--- config.mk ---
export PLATFORM = ihp-sg13g2
export DESIGN_NAME = mips_mem_stage_lsu_flat
export DESIGN_NICKNAME = d
export VERILOG_FILES = /design/src/rtl/mips_mem_stage_lsu_if.sv /design/src/rtl/mips_mem_stage_lsu.sv /design/src/flat_wrapper.sv
export SDC_FILE = /design/constraint.sdc
export NUM_CORES = 1
export LEC_CHECK = 0
export BUFFER_PORTS_ARGS = -buffer_cell sg13g2_buf_1
export CAP_MARGIN = 30
export CORE_ASPECT_RATIO = 1.5
export CORE_MARGIN = 20
export CORE_UTILIZATION = 35
export CTS_BUF_LIST = sg13g2_buf_4 sg13g2_buf_8 sg13g2_buf_16
export DETAILED_ROUTE_END_ITERATION = 7
export GPL_TIMING_DRIVEN = 0
export PLACE_DENSITY = 0.63
export SYNTH_ARGS = -nofsm -noshare
export SYNTH_HDL_FRONTEND = slang
export SYNTH_SLANG_ARGS = --single-unit
--- constraint.sdc ---
create_clock -name clock -period 3 [get_ports clock]
set_clock_uncertainty 0.1 [all_clocks]
set_input_delay 0.6 -clock clock [delete_from_list [all_inputs] [get_ports clock]]
set_output_delay 0.6 -clock clock [all_outputs]
set_load 0.01 [all_outputs]
--- src/rtl/mips_mem_stage_lsu_if.sv ---
`default_nettype none
// ============================================================================
//  Module      : mips_mem_stage_lsu_if
//  Description : Data-memory request/acknowledge bus with byte lanes, shared
//                by the MEM-stage load/store unit (master) and the memory
//                side (slave).
//  Revision    : 1.0 - initial release
// ============================================================================
interface mips_mem_stage_lsu_if #(
   parameter int WORD_W = 32,
   parameter int BE_W   = WORD_W / 8
);
   logic              dmem_req;
   logic              dmem_we;
   logic [WORD_W-1:0] dmem_addr;
   logic [BE_W-1:0]   dmem_be;
   logic [WORD_W-1:0] dmem_wdata;
   logic              dmem_ack;
   logic [WORD_W-1:0] dmem_rdata;

   modport master (
      output dmem_req,
      output dmem_we,
      output dmem_addr,
      output dmem_be,
      output dmem_wdata,
      input  dmem_ack,
      input  dmem_rdata
   );

   modport slave (
      input  dmem_req,
      input  dmem_we,
      input  dmem_addr,
      input  dmem_be,
      input  dmem_wdata,
      output dmem_ack,
      output dmem_rdata
   );
endinterface
`default_nettype wire

--- src/rtl/mips_mem_stage_lsu.sv ---
`default_nettype none
// ============================================================================
//  Module      : mips_mem_stage_lsu
//  Description : MEM-stage load/store unit. Issues one req/ack data-memory
//                transaction per load/store, stalls IF..MEM while it is open,
//                and returns the aligned, sign/zero-extended load result.
//  Revision    : 1.0 - initial release
// ============================================================================
module mips_mem_stage_lsu #(
   parameter int WORD_W = 32,
   parameter int BE_W   = WORD_W / 8
) (
   input  wire                  clock,
   input  wire                  reset_n,
   input  wire                  pipeMem_Valid,
   input  wire                  pipeMem_MemRead,
   input  wire                  pipeMem_MemWrite,
   input  wire  [1:0]           pipeMem_MemSize,
   input  wire                  pipeMem_MemSigned,
   input  wire  [WORD_W-1:0]    pipeMem_MemAddr,
   input  wire  [WORD_W-1:0]    memData,
   input  wire                  pipeHold,
   input  wire                  flush,
   mips_mem_stage_lsu_if.master dmem,
   output logic [WORD_W-1:0]    loadData,
   output logic                 loadValid,
   output logic                 memStall,
   output logic                 addrError
);

   localparam logic [1:0] c_SIZE_BYTE = 2'd0;
   localparam logic [1:0] c_SIZE_HALF = 2'd1;

   typedef enum logic [1:0] {
      S_IDLE = 2'd0,
      S_REQ  = 2'd1,
      S_DONE = 2'd2
   } state_t;

   state_t              r_state;
   state_t              w_state_next;

   logic                r_we;
   logic [WORD_W-1:0]   r_addr;
   logic [1:0]          r_lane;
   logic [1:0]          r_size;
   logic                r_signed;
   logic [BE_W-1:0]     r_be;
   logic [WORD_W-1:0]   r_wdata;
   logic                r_kill;
   logic [WORD_W-1:0]   r_load_data;

   logic                w_op;
   logic                w_is_byte;
   logic                w_is_half;
   logic                w_is_word;
   logic                w_misaligned;
   logic                w_accept;
   logic [BE_W-1:0]     w_be;
   logic [WORD_W-1:0]   w_wdata;
   logic [7:0]          w_ld_byte;
   logic [15:0]         w_ld_half;
   logic [WORD_W-1:0]   w_load_ext;

   // A flushed instruction is never accepted; size 3 falls through to word.
   assign w_op         = pipeMem_Valid & (pipeMem_MemRead | pipeMem_MemWrite) & ~flush;
   assign w_is_byte    = (pipeMem_MemSize == c_SIZE_BYTE);
   assign w_is_half    = (pipeMem_MemSize == c_SIZE_HALF);
   assign w_is_word    = pipeMem_MemSize[1];
   assign w_misaligned = (w_is_half & pipeMem_MemAddr[0]) |
                         (w_is_word & (pipeMem_MemAddr[1:0] != 2'b00));

   // Byte enables and lane-replicated store data for the incoming access.
   always_comb begin
      w_be    = '1;
      w_wdata = memData;
      if (w_is_byte) begin
         w_be    = BE_W'(1) << pipeMem_MemAddr[1:0];
         w_wdata = {4{memData[7:0]}};
      end else if (w_is_half) begin
         w_be    = pipeMem_MemAddr[1] ? 4'b1100 : 4'b0011;
         w_wdata = {2{memData[15:0]}};
      end
   end

   // Pick the addressed byte/half from the read word and extend it.
   always_comb begin
      case (r_lane)
         2'd0:    w_ld_byte = dmem.dmem_rdata[7:0];
         2'd1:    w_ld_byte = dmem.dmem_rdata[15:8];
         2'd2:    w_ld_byte = dmem.dmem_rdata[23:16];
         default: w_ld_byte = dmem.dmem_rdata[31:24];
      endcase
      w_ld_half  = r_lane[1] ? dmem.dmem_rdata[31:16] : dmem.dmem_rdata[15:0];
      w_load_ext = dmem.dmem_rdata;
      if (r_size == c_SIZE_BYTE) begin
         w_load_ext = {{24{r_signed & w_ld_byte[7]}}, w_ld_byte};
      end else if (r_size == c_SIZE_HALF) begin
         w_load_ext = {{16{r_signed & w_ld_half[15]}}, w_ld_half};
      end
   end

   // State register; asynchronous reset drops the bus request immediately.
   always_ff @(posedge clock or negedge reset_n) begin
      if (!reset_n) begin
         r_state <= S_IDLE;
      end else begin
         r_state <= w_state_next;
      end
   end

   // Next-state and pipeline control outputs.
   always_comb begin
      w_state_next = r_state;
      w_accept     = 1'b0;
      memStall     = 1'b0;
      addrError    = 1'b0;
      loadValid    = 1'b0;
      case (r_state)
         S_IDLE: begin
            if (w_op) begin
               if (w_misaligned) begin
                  addrError = 1'b1;
               end else begin
                  memStall     = 1'b1;
                  w_accept     = 1'b1;
                  w_state_next = S_REQ;
               end
            end
         end
         S_REQ: begin
            memStall = 1'b1;
            if (dmem.dmem_ack) begin
               // A killed access finishes on the bus but never retires.
               w_state_next = (r_kill | flush) ? S_IDLE : S_DONE;
            end
         end
         S_DONE: begin
            loadValid = ~r_we & ~flush;
            if (!pipeHold) begin
               w_state_next = S_IDLE;
            end
         end
         default: begin
            w_state_next = S_IDLE;
         end
      endcase
      if (!reset_n) begin
         memStall  = 1'b0;
         addrError = 1'b0;
         loadValid = 1'b0;
      end
   end

   // Request fields are captured on acceptance and held until the ack.
   always_ff @(posedge clock or negedge reset_n) begin
      if (!reset_n) begin
         r_we        <= 1'b0;
         r_addr      <= '0;
         r_lane      <= 2'd0;
         r_size      <= 2'd0;
         r_signed    <= 1'b0;
         r_be        <= '0;
         r_wdata     <= '0;
         r_kill      <= 1'b0;
         r_load_data <= '0;
      end else begin
         if (w_accept) begin
            r_we     <= pipeMem_MemWrite;
            r_addr   <= {pipeMem_MemAddr[WORD_W-1:2], 2'b00};
            r_lane   <= pipeMem_MemAddr[1:0];
            r_size   <= pipeMem_MemSize;
            r_signed <= pipeMem_MemSigned;
            r_be     <= w_be;
            r_wdata  <= w_wdata;
            r_kill   <= 1'b0;
         end else if ((r_state == S_REQ) && flush) begin
            r_kill <= 1'b1;
         end
         if ((r_state == S_REQ) && dmem.dmem_ack && !r_we) begin
            r_load_data <= w_load_ext;
         end
      end
   end

   assign dmem.dmem_req   = (r_state == S_REQ);
   assign dmem.dmem_we    = r_we;
   assign dmem.dmem_addr  = r_addr;
   assign dmem.dmem_be    = r_be;
   assign dmem.dmem_wdata = r_wdata;
   assign loadData        = r_load_data;

endmodule
`default_nettype wire

--- src/flat_wrapper.sv ---
// flat-port wrapper written by rule: the top's interface ports become plain ports
module mips_mem_stage_lsu_flat 
#(
   parameter int WORD_W = 32,
   parameter int BE_W   = WORD_W / 8
)
  (clock, reset_n, pipeMem_Valid, pipeMem_MemRead, pipeMem_MemWrite, pipeMem_MemSize, pipeMem_MemSigned, pipeMem_MemAddr, memData, pipeHold, flush, loadData, loadValid, memStall, addrError, dmem_dmem_req, dmem_dmem_we, dmem_dmem_addr, dmem_dmem_be, dmem_dmem_wdata, dmem_dmem_ack, dmem_dmem_rdata);
  mips_mem_stage_lsu_if #(.WORD_W(WORD_W), .BE_W(BE_W)) dmem_i ();
  input  wire clock;
  input  wire reset_n;
  input  wire pipeMem_Valid;
  input  wire pipeMem_MemRead;
  input  wire pipeMem_MemWrite;
  input  wire  [1:0] pipeMem_MemSize;
  input  wire pipeMem_MemSigned;
  input  wire  [WORD_W-1:0] pipeMem_MemAddr;
  input  wire  [WORD_W-1:0] memData;
  input  wire pipeHold;
  input  wire flush;
  output logic [WORD_W-1:0] loadData;
  output logic loadValid;
  output logic memStall;
  output logic addrError;
  output wire logic [$bits(dmem_i.dmem_req)-1:0] dmem_dmem_req;
  output wire logic [$bits(dmem_i.dmem_we)-1:0] dmem_dmem_we;
  output wire logic [$bits(dmem_i.dmem_addr)-1:0] dmem_dmem_addr;
  output wire logic [$bits(dmem_i.dmem_be)-1:0] dmem_dmem_be;
  output wire logic [$bits(dmem_i.dmem_wdata)-1:0] dmem_dmem_wdata;
  input wire logic [$bits(dmem_i.dmem_ack)-1:0] dmem_dmem_ack;
  input wire logic [$bits(dmem_i.dmem_rdata)-1:0] dmem_dmem_rdata;
  assign dmem_dmem_req = dmem_i.dmem_req;
  assign dmem_dmem_we = dmem_i.dmem_we;
  assign dmem_dmem_addr = dmem_i.dmem_addr;
  assign dmem_dmem_be = dmem_i.dmem_be;
  assign dmem_dmem_wdata = dmem_i.dmem_wdata;
  assign dmem_i.dmem_ack = dmem_dmem_ack;
  assign dmem_i.dmem_rdata = dmem_dmem_rdata;
  mips_mem_stage_lsu #(.WORD_W(WORD_W), .BE_W(BE_W)) u_core (.clock(clock), .reset_n(reset_n), .pipeMem_Valid(pipeMem_Valid), .pipeMem_MemRead(pipeMem_MemRead), .pipeMem_MemWrite(pipeMem_MemWrite), .pipeMem_MemSize(pipeMem_MemSize), .pipeMem_MemSigned(pipeMem_MemSigned), .pipeMem_MemAddr(pipeMem_MemAddr), .memData(memData), .pipeHold(pipeHold), .flush(flush), .dmem(dmem_i), .loadData(loadData), .loadValid(loadValid), .memStall(memStall), .addrError(addrError));
endmodule
--- ihp-sg13g2_excerpts/config.mk ---
# Some lines of ihp-sg13g2/config.mk
# A value set with ?= is a default, which the design's own settings replace.
export DONT_USE_CELLS += \
sg13g2_lgcp_1 \
sg13g2_sighold \
sg13g2_slgcp_1 \
sg13g2_dfrbp_2
export IO_PLACER_V ?= Metal2
export IO_PLACER_H ?= Metal3
export CORE_MARGIN ?= 17.5
export PLACE_DENSITY ?= 0.65
export MIN_ROUTING_LAYER    ?= Metal2
export MAX_ROUTING_LAYER    ?= Metal5
--- ihp-sg13g2_excerpts/tech.lef ---
# Some lines of ihp-sg13g2/lef/sg13g2_tech.lef
LAYER Metal1
  TYPE ROUTING ;
  DIRECTION HORIZONTAL ;
  PITCH 0.42 ;
  WIDTH 0.16 ;
END Metal1
LAYER Metal2
  TYPE ROUTING ;
  DIRECTION VERTICAL ;
  PITCH 0.48 ;
  WIDTH 0.20 ;
END Metal2
LAYER Metal3
  TYPE ROUTING ;
  DIRECTION HORIZONTAL ;
  PITCH 0.42 ;
  WIDTH 0.20 ;
END Metal3
LAYER Metal4
  TYPE ROUTING ;
  DIRECTION VERTICAL ;
  PITCH 0.48 ;
  WIDTH 0.20 ;
END Metal4
LAYER Metal5
  TYPE ROUTING ;
  DIRECTION HORIZONTAL ;
  PITCH 0.42 ;
  WIDTH 0.20 ;
END Metal5
# Some lines of ihp-sg13g2/lef/sg13g2_stdcell.lef
SITE CoreSite
  CLASS CORE ;
  SIZE 0.48 BY 3.78 ;
END CoreSite
--- ihp-sg13g2_excerpts/setRC.tcl ---
# Some lines of ihp-sg13g2/setRC.tcl
# kohm/um and pF/um, for estimates until the routed wires are extracted.
set_layer_rc -layer Metal2 -resistance 2.53519E-03 -capacitance 1.69121E-04
set_layer_rc -layer Metal3 -resistance 1.54329E-03 -capacitance 1.82832E-04
set_layer_rc -layer Metal4 -resistance 6.31424E-04 -capacitance 1.66454E-04
set_layer_rc -layer Metal5 -resistance 6.84051E-04 -capacitance 8.57431E-05
set_wire_rc -signal -resistance 2.07259E-03 -capacitance 1.73072E-04
set_wire_rc -clock -resistance 2.48603E-03 -capacitance 1.44812E-04
--- ihp-sg13g2_excerpts/cells.lib ---
/* Parts of the Liberty data used for synthesis and timing (excerpt, values as in the source). It
   holds, for a selection of cell families, the type with the most total area after synthesis of the
   first run. Some cells of the worst setup path after synthesis of the first run are included.
   Delay tables are given for some arcs of that path, cut to the rows and columns near its slews and
   loads. Of an arc's conditions, only those that set its delay on the path are kept. Further tables
   are examples, with their first few index points only. Other cells, attributes and tables are
   omitted. */
/* ihp-sg13g2/lib/sg13g2_stdcell_typ_1p20V_25C.lib */
library (sg13g2_stdcell_typ_1p20V_25C) {
  delay_model : table_lookup;
  capacitive_load_unit (1,pf);
  leakage_power_unit : "1pW";
  time_unit : "1ns";
  voltage_unit : "1V";
  input_threshold_pct_fall : 50;
  input_threshold_pct_rise : 50;
  nom_temperature : 25;
  nom_voltage : 1.2;
  output_threshold_pct_fall : 50;
  output_threshold_pct_rise : 50;
  slew_lower_threshold_pct_fall : 20;
  slew_lower_threshold_pct_rise : 20;
  slew_upper_threshold_pct_fall : 80;
  slew_upper_threshold_pct_rise : 80;
  operating_conditions (sg13g2_stdcell_typ_1p20V_25C) {
    process : 1;
    temperature : 25;
    voltage : 1.2;
  }
  lu_table_template (TIMING_DELAY_7x7ds1) {
    variable_1 : input_net_transition;
    variable_2 : total_output_net_capacitance;
  }
  power_lut_template (passive_POWER_7x1ds1) {
    variable_1 : input_transition_time;
  }
  cell (sg13g2_a21oi_1) {
    area : 9.072;
    cell_leakage_power : 114.477;
    pin (Y) {
      direction : "output";
      function : "!((A1*A2)+B1)";
    }
    pin (A1) {
      direction : "input";
      capacitance : 0.00301392;
    }
    pin (A2) {
      direction : "input";
      capacitance : 0.00304949;
    }
    pin (B1) {
      direction : "input";
      capacitance : 0.00287829;
    }
  }
  cell (sg13g2_a22oi_1) {
    area : 10.8486;
    pin (Y) {
      direction : "output";
      function : "!((A1*A2)+(B1*B2))";
      timing () {
        related_pin : "B1";
        timing_sense : negative_unate;
        timing_type : combinational;
        when : "(A1 * !A2)";
        cell_rise (TIMING_DELAY_7x7ds1) {
          index_1 ("0.0186, 0.0966");
          index_2 ("0.001, 0.0234");
          values ( \
            "0.0570122, 0.189285", \
            "0.0875936, 0.225227" \
          );
        }
      }
    }
    pin (A1) {
      direction : "input";
      capacitance : 0.00310361;
    }
    pin (A2) {
      direction : "input";
      capacitance : 0.00309569;
    }
    pin (B1) {
      direction : "input";
      capacitance : 0.00303787;
    }
    pin (B2) {
      direction : "input";
      capacitance : 0.00301539;
    }
  }
  cell (sg13g2_buf_4) {
    area : 14.5152;
    pin (X) {
      direction : "output";
      function : "A";
      timing () {
        related_pin : "A";
        timing_sense : positive_unate;
        timing_type : combinational;
        cell_fall (TIMING_DELAY_7x7ds1) {
          index_1 ("0.0186, 0.0966, 0.174");
          index_2 ("0.001, 0.0936");
          values ( \
            "0.0624446, 0.126646", \
            "0.0998451, 0.165055", \
            "0.124525, 0.191821" \
          );
        }
      }
    }
    pin (A) {
      direction : "input";
      capacitance : 0.00370215;
    }
  }
  cell (sg13g2_dfrbpq_1) {
    area : 48.9888;
    cell_leakage_power : 510.516;
    pin (Q) {
      direction : "output";
      function : "IQ";
    }
    pin (CLK) {
      direction : "input";
      capacitance : 0.00276968;
      internal_power () {
        rise_power (passive_POWER_7x1ds1) {
          index_1 ("0.0186, 0.0966, 0.174");
          values ( \
            "0.0110468, 0.0106605, 0.0106869" \
          );
        }
      }
    }
    pin (D) {
      direction : "input";
      capacitance : 0.00141962;
    }
    pin (RESET_B) {
      direction : "input";
      capacitance : 0.00508666;
    }
    ff (IQ,IQN) {
      clear : "RESET_B'";
      clocked_on : "CLK";
      next_state : "D";
    }
  }
  cell (sg13g2_inv_1) {
    area : 5.4432;
    pin (Y) {
      direction : "output";
      function : "!(A)";
      timing () {
        related_pin : "A";
        timing_sense : negative_unate;
        timing_type : combinational;
        cell_rise (TIMING_DELAY_7x7ds1) {
          index_1 ("0.0186, 0.0966");
          index_2 ("0.001, 0.0234");
          values ( \
            "0.0205647, 0.0848969", \
            "0.0398334, 0.127379" \
          );
        }
      }
    }
    pin (A) {
      direction : "input";
      capacitance : 0.00286745;
    }
  }
  cell (sg13g2_mux2_1) {
    area : 18.144;
    cell_leakage_power : 246.339;
    pin (X) {
      direction : "output";
      function : "(!S*A0)+(S*A1)";
    }
    pin (A0) {
      direction : "input";
      capacitance : 0.00278055;
    }
    pin (A1) {
      direction : "input";
      capacitance : 0.00288461;
    }
    pin (S) {
      direction : "input";
      capacitance : 0.00505031;
    }
  }
  cell (sg13g2_nand2_1) {
    area : 7.2576;
    cell_leakage_power : 81.2456;
    pin (Y) {
      direction : "output";
      function : "!(A*B)";
    }
    pin (A) {
      direction : "input";
      capacitance : 0.00288593;
    }
    pin (B) {
      direction : "input";
      capacitance : 0.00297812;
    }
  }
  cell (sg13g2_nor2b_2) {
    area : 12.7008;
    pin (Y) {
      direction : "output";
      function : "!(A+!B_N)";
      timing () {
        related_pin : "B_N";
        timing_sense : positive_unate;
        timing_type : combinational;
        cell_rise (TIMING_DELAY_7x7ds1) {
          index_1 ("0.0186, 0.0966, 0.174, 0.3294");
          index_2 ("0.001, 0.0468, 0.078");
          values ( \
            "0.0785573, 0.213982, 0.30378", \
            "0.116584, 0.252127, 0.34221", \
            "0.14183, 0.278166, 0.368214", \
            "0.178896, 0.316831, 0.406917" \
          );
        }
      }
    }
    pin (A) {
      direction : "input";
      capacitance : 0.00567165;
    }
    pin (B_N) {
      direction : "input";
      capacitance : 0.00268047;
    }
  }
  cell (sg13g2_o21ai_1) {
    area : 9.072;
    pin (Y) {
      direction : "output";
      function : "!((A1+A2)*B1)";
      timing () {
        related_pin : "A2";
        timing_sense : negative_unate;
        timing_type : combinational;
        cell_fall (TIMING_DELAY_7x7ds1) {
          index_1 ("0.0186, 0.0966, 0.174");
          index_2 ("0.001, 0.0234");
          values ( \
            "0.0393224, 0.133673", \
            "0.0625656, 0.168741", \
            "0.0752713, 0.197652" \
          );
        }
      }
    }
    pin (A1) {
      direction : "input";
      capacitance : 0.00337155;
    }
    pin (A2) {
      direction : "input";
      capacitance : 0.0033406;
    }
    pin (B1) {
      direction : "input";
      capacitance : 0.00320963;
    }
  }
  cell (sg13g2_or2_1) {
    area : 9.072;
    pin (X) {
      direction : "output";
      function : "(A+B)";
      timing () {
        related_pin : "B";
        timing_sense : positive_unate;
        timing_type : combinational;
        cell_fall (TIMING_DELAY_7x7ds1) {
          index_1 ("0.0186, 0.0966");
          index_2 ("0.001, 0.0234");
          values ( \
            "0.0860163, 0.150795", \
            "0.117977, 0.183621" \
          );
        }
      }
    }
    pin (A) {
      direction : "input";
      capacitance : 0.00246875;
    }
    pin (B) {
      direction : "input";
      capacitance : 0.00229712;
    }
  }
}
## The excerpt's cells in the synthesized netlist of the first run

Cells by type:

| library cell | count | total area (sq um) |
|---|---|---|
| dfrbpq_1 | 107 | 5241.8 |
| mux2_1 | 72 | 1306.4 |
| nand2_1 | 73 | 529.8 |
| a21oi_1 | 35 | 317.5 |
| o21ai_1 | 35 | 317.5 |
| buf_4 | 12 | 174.2 |
| a22oi_1 | 11 | 119.3 |
| inv_1 | 10 | 54.4 |
| or2_1 | 4 | 36.3 |
| nor2b_2 | 1 | 12.7 |
| types not in the excerpt (20) | 124 | 1484.2 |
| all cells | 484 | 9594.1 |

## Cell delays on the worst setup path before layout of the first run

No wires, ideal clock.

| start of the path | value |
|---|---|
| path kind | input -> output |
| arrival at the input port | 0.6000 ns |

Arc by arc:

| library cell | arc | edge in and out | input transition (ns) | fanout | load (pF) | cell delay (ns) | arrival at the output (ns) |
|---|---|---|---|---|---|---|---|
| buf_4 | A to X | fall to fall | 0.0000 | 6 | 0.0151 | 0.0632 | 0.6632 |
| or2_1 | B to X | fall to fall | 0.0260 | 1 | 0.0036 | 0.0964 | 0.7597 |
| buf_4 | A to X | fall to fall | 0.0296 | 9 | 0.0269 | 0.0858 | 0.8454 |
| a22oi_1 | B1 to Y | fall to rise | 0.0356 | 3 | 0.0114 | 0.1257 | 0.9711 |
| nor2b_2 | B_N to Y | rise to rise | 0.1354 | 5 | 0.0203 | 0.1866 | 1.1578 |
| o21ai_1 | A2 to Y | rise to fall | 0.1056 | 1 | 0.0028 | 0.0728 | 1.2306 |
| inv_1 | A to Y | fall to rise | 0.0409 | 1 | 0.0100 | 0.0546 | 1.2851 |

| end of the path | value |
|---|---|
| data arrival time | 1.2851 ns |
| required time | 2.3000 ns |
| setup slack | 1.0149 ns |

==> impl_metrics.ini, run 1 <==
[synthesis]
ys_types = 30
yosys_warnings = 1
yosysSeqAreaShare = 0.5464
synth_compound_gate_area_share = 0.08260
muxShareOfSynthArea = 0.1640
postSynthAreaPerCell_sq_um = 19.82
syn_inst = 484
yosys_most_used_dff = dfrbpq_1
synthSimpleGateAreaFrac = 0.1407
synth_xor_area_frac = 0.001513
syn_area_sq_um = 9595
synth_comb_area_leader = multiplexers
synth_seq_cells = 107

[global_route]
metal3_usage = 0.1270
grt_start_max_net_pins = 17
grt_antenna_before_repair = 0
gr-total-overflow = 0
grt_pass1_vias = 4957
grtUsagemetal4 = 0.002355
grt_usage = 0.08399
grt_busiest_layer = Metal2
grt_pass1_wl_um = 39010
gr-usage-metal2 = 0.2179

[power_and_ir_drop]
ir_worst_vdd_v = 0.004259
sw_frac_of_total = 0.2206
p_comb_frac = 0.206
powerDensity_nw_per_um2 = 398.9
p_seq_frac = 0.545
power.switching_uw = 1079
p_int_uw = 3812
pwr-share-clk = 0.249
power_uw = 4892
leakage_uw = 0.9662

[clocking]
cts.path.max_buffers = 2
cts_setup_buffers = 0
clk_latency_ps = 300
clockRootBuffer = buf_8
hold_buffers = 0
path_clk_slew_ps = 30
post_cts_resized = 0
htree_num_levels = 4
cts_buffers = 17
cts_tree = built
clock-sinks = 107

[timing]
hold_viol = 0
worst_slew_pin_slew_ps = 424.1
relSlewSlack = 0.8309
drv_slew = 0
period_share = 0.8400
rsz0062_at_grt = no
max_freq_mhz = 396.8
finalWorstSetupSlack_ps = 480.0
fin_setup_tns_ps = 0
finalSetupViolCount = 0
drv_fanout = 1
fin_crit_ps = 2520

[worst_setup_path]
rr_startpoint = u_core.r_state[1]
critPathRequiredTime_ps = 2300
reg2reg_slack_ps = 1150
worstPathArrival_ps = 1820
r2r-end = u_core.dmem.dmem_addr[29]
startpoint_type = primary input
cp_max_fo = 8
critPathKind = in2out
end_kind = output pin
ff2ff_path_depth = 10

[layout]
multi_input_area_sq_um = 3730
fillers = 1566
register_area_sq_um = 5242
area_growth_syn_to_layout_pct = 27.84
antenna_cells = 0
nNetsFinal = 871
drive_above_1_share = 0.06258

[flow_run]
drv_cap = 0

[routing]
routed_wl_um = 26580
ant_nets = 0
viasPerCell = 6.087
drt-initial-drc-count = 270
drcViolationCount = 0
wl_per_cell_um = 34.65
dr.pass1.iters = 4
vias = 4669

[die]
die_x_um = 175.2
die_area_sq_um = 42530
num_tap_cells = 0
initial_core_util = 0.3619
fp.dieH_um = 242.8
io_pins = 212
num_rows = 52
core_area_sq_um = 26510

[placed_design]
portBuffers = 208
gp_congestion = 0.5975
dp_hpwl_um = 22290
pre_cts_slack_ps = 266.3

[hold_path]
min_path_cells = 2
holdPathEnd = u_core.dmem.dmem_wdata[10]
min-delay-start = u_core.dmem.dmem_wdata[10]
hold_class = reg2reg

[status]
violations = max-fanout violations
outcome = finished with violations
## worst max path at each step
stage / to / cells past startpoint / start / slack, ps
6_report: memStall / 9 / pipeMem_MemSize[0] / 480
5_1_grt: memStall / 9 / pipeMem_MemSize[0] / 340
4_1_cts: memStall / 9 / pipeMem_MemSize[0] / 440
3_5_place_dp: u_core.dmem.dmem_addr[29] / 12 / pipeMem_MemSize[0] / 270
3_3_place_gp: loadValid / 4 / reset_n / -1080
2_1_floorplan: memStall / 7 / pipeMem_MemSize[1] / 1010
## layer usage
metal	vias up	routed length [um]
Metal1	2345	-
Metal2	2215	14130
Metal3	109	11710
Metal4	0	736
Metal5	-	0
## metrics by stage
| step | hold WS, ps | cells | cell area (sq um) | utilization |
|---|---|---|---|---|
| after floorplan | 177.6 | 485 | 9602 | - |
| after global placement | 171.0 | 693 | 11110 | 0.4191 |
| after detailed placement | 177.8 | 745 | 11490 | 0.4333 |
| after CTS | 186.6 | 767 | 12270 | 0.4626 |
| after global routing | 202.0 | 767 | 12270 | 0.4626 |
| final | 185.6 | 767 | 12270 | 0.4626 |
## power by group through the flow
stage	combinational [uW]	sequential (uW)	clock, uW
after floorplan	471	2750	0
after global placement	973	2690	0
after detailed placement	1020	2680	0
after CTS	1020	2670	1250
after global routing	1110	2700	1300
final	1010	2670	1220
## final cells by class
type,instances,share of cell area
flip-flops and latches,107,0.4274
multi-input cells,325,0.3041
repair buffers,260,0.1538
clock buffers,17,0.06109
plain buffers,40,0.04512
inverters,11,0.005030
clock inverters,5,0.002219
tie cells,2,0.001183
## worst max-delay path, cell delays in order
cell and delay, ps:
buf_1 80, or2_1 120, buf_4 80, buf_1 160, a22oi_1 280, nor2b_2 260, o21ai_1 80, inv_1 70
buf_1 100
## cells in the final DEF, fill, tap and decap left out, drive strengths merged
master,count
a21o,3
a21oi,35
a22oi,11
and2,9
buf,317
dfrbpq,107
inv,16
mux2,72
mux4,7
nand2,73
nand2b,4
nand3,39
nand3b,2
nand4,4
nor2,9
nor2b,10
nor3,5
nor4,2
o21ai,35
or2,4
tielo,2
xnor2,1
## synthesized netlist by cell type, types with 9 or more instances
cell        n  area, sq um
inv_1      10        54.43
a22oi_1    11        119.3
nor2b_1     9        81.65
buf_4      12        174.2
o21ai_1    35        317.5
a21oi_1    35        317.5
nand2_1    73        529.8
and2_1      9        81.65
mux2_1     72         1306
buf_1      15        108.9
dfrbpq_1  107         5242
nand3_1    39        353.8
## registers in the layout, indices dropped and copies added, names as in the netlist
signal                  flops
u_core.dmem.dmem_wdata     32
u_core.loadData            32
u_core.dmem.dmem_addr      30
u_core.dmem.dmem_be         4
u_core.r_lane               2
u_core.r_size               2
u_core.r_state              2
u_core.dmem.dmem_we         1
u_core.r_kill               1
u_core.r_signed             1
## kinds of logic (layout without fill, tap and decap cells)
kind of cell              count (synthesis)  count (layout)
and+or+nand+nor                         161             161
DFF                                     107             107
AOI/OAI and AO/OA                        84              84
muxes                                    79              79
buffers and inverters                    51             333
other                                     1               2
xor gates and xnor gates                  1               1
Power figures use the tool's default switching activity.
==> inputs of run 2 (changes only) <==
Clock period 3 ns to 2.4 ns, I/O delays scaled along.
==> impl_metrics.ini, run 2 (synthesized netlist as in run 1, its figures left out) <==
[routing]
drcViolationCount = 0
vias = 4677
metal3_length_um = 11690
metal4_length_um = 917
viasPerCell = 6.090
dr.pass1.iters = 4
drt-initial-drc-count = 241
routed_wl_um = 26580
wl_per_cell_um = 34.61
metal2_length_um = 13970
ant_nets = 0
highest_layer = Metal5

[power_and_ir_drop]
pwr-share-clk = 0.249
power.switching_uw = 1352
ir_worst_vdd_v = 0.005335
p_int_uw = 4766
sw_frac_of_total = 0.2210
power_uw = 6119
powerDensity_nw_per_um2 = 498.5
leakage_uw = 0.9655
p_comb_frac = 0.206
p_seq_frac = 0.545

[die]
die_area_sq_um = 42530
initial_core_util = 0.3619
io_pins = 212
fp.dieH_um = 242.8
num_rows = 52
core_area_sq_um = 26510
num_tap_cells = 0
die_x_um = 175.2

[hold_path]
hold_class = reg2reg
holdPathEnd = u_core.dmem.dmem_wdata[10]
min-delay-start = u_core.dmem.dmem_wdata[10]
min_path_cells = 2

[worst_setup_path]
worstPathArrival_ps = 2300
rr_startpoint = u_core.r_state[1]
end_kind = flip-flop
startpoint_type = primary input
slowest_stage = buf_1
ff2ff_path_depth = 10
reg2reg_slack_ps = 560
cp_max_fo = 8
worstPathCellList = buf_1, or2_1, buf_4, buf_1, a22oi_1, buf_2, nand2b_2, buf_4, buf_16, buf_1, buf_16, buf_1, mux2_1
slowest_delay_ps = 340
crit_path_frequent_cell = buf_1
r2r-end = u_core.dmem.dmem_addr[29]
critPathKind = in2reg
critPathRequiredTime_ps = 2480

[placed_design]
gp_congestion = 0.5975
portBuffers = 208
pre_cts_slack_ps = -213.7
dp_hpwl_um = 22290
place_area_sq_um = 11490

[timing]
period_share = 0.9273
hold_viol = 0
drv_slew = 0
max_freq_mhz = 449.3
fin_crit_ps = 2225
finalWorstSetupSlack_ps = 174.5
finalSetupViolCount = 0
relSlewSlack = 0.8314
rsz0062_at_grt = no
worst_slew_pin_slew_ps = 422.6
drv_fanout = 1
timing.hold.ws_ps = 185.3

[flow_run]
drv_cap = 0

[clocking]
cts.path.max_buffers = 2
clk_latency_ps = 300
clock-sinks = 107
cts_buffers = 17
clockRootBuffer = buf_8
htree_num_levels = 4
path_clk_slew_ps = 30
cts_tree = built

[layout]
layout_commonest_cell = buf_1
final_cell_mix = buf_1, dfrbpq_1, nand2_1
nNetsFinal = 872
area_growth_syn_to_layout_pct = 27.93
antenna_cells = 0
drive_above_1_share = 0.06380
utilization = 0.4630
stdcell_area_sq_um = 12270
fillers = 1567

[global_route]
gr-total-overflow = 0
grt_start_max_net_pins = 17
grt_antenna_before_repair = 0
grt_pass1_wl_um = 39010
grt_pass1_vias = 4957
grt_usage = 0.08399

[status]
violations = max-fanout violations
outcome = finished with violations
[run 2: final cells by class]
type	instances	area (sq um)	area share
Buffer	40	553.4	0.04509
Clock buffer	17	749.3	0.06105
Clock inverter	5	27.22	0.002217
Inverter	11	61.69	0.005026
Multi-Input combinational cell	325	3730	0.3039
Sequential cell	107	5242	0.4271
Tie cell	2	14.52	0.001183
Timing Repair Buffer	261	1896	0.1545
[run 2: metal layers]
layer	global-route usage	vias to the layer above
Metal5	0	-
Metal4	0.002355	4
Metal3	0.1270	129
Metal2	0.2179	2201
Metal1	-	2343
[run 2: timing repair]
action	4_1_cts	5_1_grt
endpoints found under the setup margin	0	1
setup buffers	0	1
hold buffers	0	0
resized for setup	0	0
[run 2: how the worst max path moves through the flow]
stage | from | cells past startpoint | slack (ps) | to
floorplan | pipeMem_MemSize[1] | 7 | 650 | memStall
global placement | reset_n | 4 | -1440 | loadValid
detailed placement | pipeMem_MemSize[0] | 12 | -210 | u_core.dmem.dmem_addr[29]
CTS | pipeMem_MemSize[0] | 9 | 80 | memStall
global route | reset_n | 7 | 70 | loadValid
finish | pipeMem_MemSize[0] | 13 | 170 | u_core.dmem.dmem_addr[29]
[run 2: critical path: cells and delay by family]
kind,cells,cell delay (ps)
simple gates,2,120
mux,1,210
compound gates,1,100
buf+inv,9,1380
[run 2: stage by stage]
step / instances / TNS [ps]
finish: 768 / 0
global route: 768 / 0
CTS: 767 / 0
detailed placement: 745 / -6314
global placement: 693 / -107690
floorplan: 485 / 0
[run 2: power by group through the flow]
stage	Combinational (uW)	Sequential, uW	Clock (uW)
global placement	1220	3360	0
floorplan	589	3430	0
CTS	1280	3340	1560
finish	1260	3330	1530
global route	1390	3380	1630
detailed placement	1280	3350	0
==> inputs of run 3 (changes only) <==
Settings changed: SETUP_SLACK_MARGIN set to 0.3.
==> impl_metrics.ini, run 3 (synthesized netlist as in run 1, its figures left out) <==
[worst_setup_path]
path_delay_family = buffers and inverters
worstPathCellList = buf_1, or2_1, buf_4, buf_2, a22oi_1, buf_2, nor2b_2, o21ai_1, inv_1, buf_1
path_buf_inv = 6
worstPathArrival_ps = 1440
cp_max_fo = 8
slowest_delay_ps = 120
end_kind = output pin
critPathRequiredTime_ps = 1820
critPathKind = in2out
startpoint_type = primary input
slowest_stage = or2_1

[power_and_ir_drop]
power_uw = 6119
powerDensity_nw_per_um2 = 497.8
ir_worst_vdd_v = 0.005545
leakage_uw = 0.9652

[global_route]
grt_antenna_before_repair = 0
grtUsagemetal4 = 0.002355
grt_start_max_net_pins = 17
grt_busiest_layer = Metal2
gr-usage-metal2 = 0.2179
gr-total-overflow = 0
grt_pass1_vias = 4965
grt_usage = 0.08404
metal3_usage = 0.1272
grt_pass1_wl_um = 39050

[timing]
relSlewSlack = 0.8576
hold_viol = 0
finalWorstSetupSlack_ps = 380.6
period_share = 0.8414
finalSetupViolCount = 0
rsz0062_at_grt = yes
max_freq_mhz = 495.2
fin_crit_ps = 2019
drv_slew = 0
drv_fanout = 1
worst_slew_pin_slew_ps = 357.0

[placed_design]
portBuffers = 208
gp_congestion = 0.5975
dp_hpwl_um = 22290
pre_cts_slack_ps = -213.7
place_area_sq_um = 11490

[die]
fp.dieH_um = 242.8
initial_core_util = 0.3619
die_x_um = 175.2
num_tap_cells = 0
die_area_sq_um = 42530
num_rows = 52
io_pins = 212
core_area_sq_um = 26510

[routing]
vias = 4644
ant_nets = 0
viasPerCell = 6.039
drt-initial-drc-count = 272
routed_wl_um = 26630
wl_per_cell_um = 34.63
drcViolationCount = 0
dr.pass1.iters = 4

[layout]
area_growth_syn_to_layout_pct = 28.10
drive_above_1_share = 0.07022
layout_commonest_cell = buf_1
nNetsFinal = 873
stdcell_area_sq_um = 12290
final_cell_mix = buf_1, dfrbpq_1, nand2_1
utilization = 0.4636
antenna_cells = 0

[clocking]
cts_buffers = 17
clk_latency_ps = 300
htree_num_levels = 4
clockRootBuffer = buf_8
clock-sinks = 107
cts.path.max_buffers = 2
hold_buffers = 0
cts_tree = built
path_clk_slew_ps = 30

[hold_path]
hold_class = reg2reg

[status]
violations = max-fanout violations
outcome = finished with violations

[flow_run]
drv_cap = 0
-- run 3: path summary, 6_finish.rpt --
kind,startpoint,to,slack [ps],cells after the start
setup / recovery,pipeMem_MemSize[0],memStall,380,10
hold / removal,u_core.dmem.dmem_wdata[10],u_core.dmem.dmem_wdata[10],190,2
setup reg to reg,u_core.r_lane[0],u_core.loadData[30],580,10
hold reg to reg,u_core.dmem.dmem_wdata[10],u_core.dmem.dmem_wdata[10],190,2
max in group asynchronous,reset_n,u_core.dmem.dmem_addr[6],970,5
min in group asynchronous,reset_n,u_core.loadData[6],470,2
-- run 3: worst reg2reg max path, delay by kind of cell (launching register included) --
family	cells	stage delay, ps
muxes	2	370
buffers and inverters	5	770
and+or+nand+nor	3	270
DFF	1	180
-- run 3: layout make-up --
type,instances,area (sq um)
fill,1565,14220
sequential,107,5242
clock buffer,17,749.3
tie,2,14.52
inverter,11,61.69
clock inverter,5,27.22
multi-input combinational,325,3730
buffer,40,553.4
timing repair buffer,262,1912
-- run 3: stage by stage --
stage | hold slack [ps] | std cells | setup TNS (ps)
CTS | 186.6 | 768 | 0
global placement | 171.0 | 693 | -107690
detailed placement | 177.8 | 745 | -6314
finish | 185.5 | 769 | 0
floorplan | 177.6 | 485 | 0
global route | 200.7 | 769 | 0
-- run 3: report_power, final --
part | switching (uW) | internal [uW] | total (uW)
Clock | 518 | 1000 | 1520
Sequential | 182 | 3150 | 3330
Combinational | 651 | 610 | 1260
Total | 1350 | 4770 | 6120
-- run 3: routing by layer --
layer   up-vias  part of all wire  wire [um]
Metal3       86              0.44      11730
Metal4        0             0.020        539
Metal1     2347                 -          -
Metal5        -                 0          0
Metal2     2211              0.54      14360
-- run 3: what timing repair did --
item,CTS,global route
gates resized for setup,3,2
pin swaps,1,0
setup endpoints to repair,42,13
setup buffers,1,1
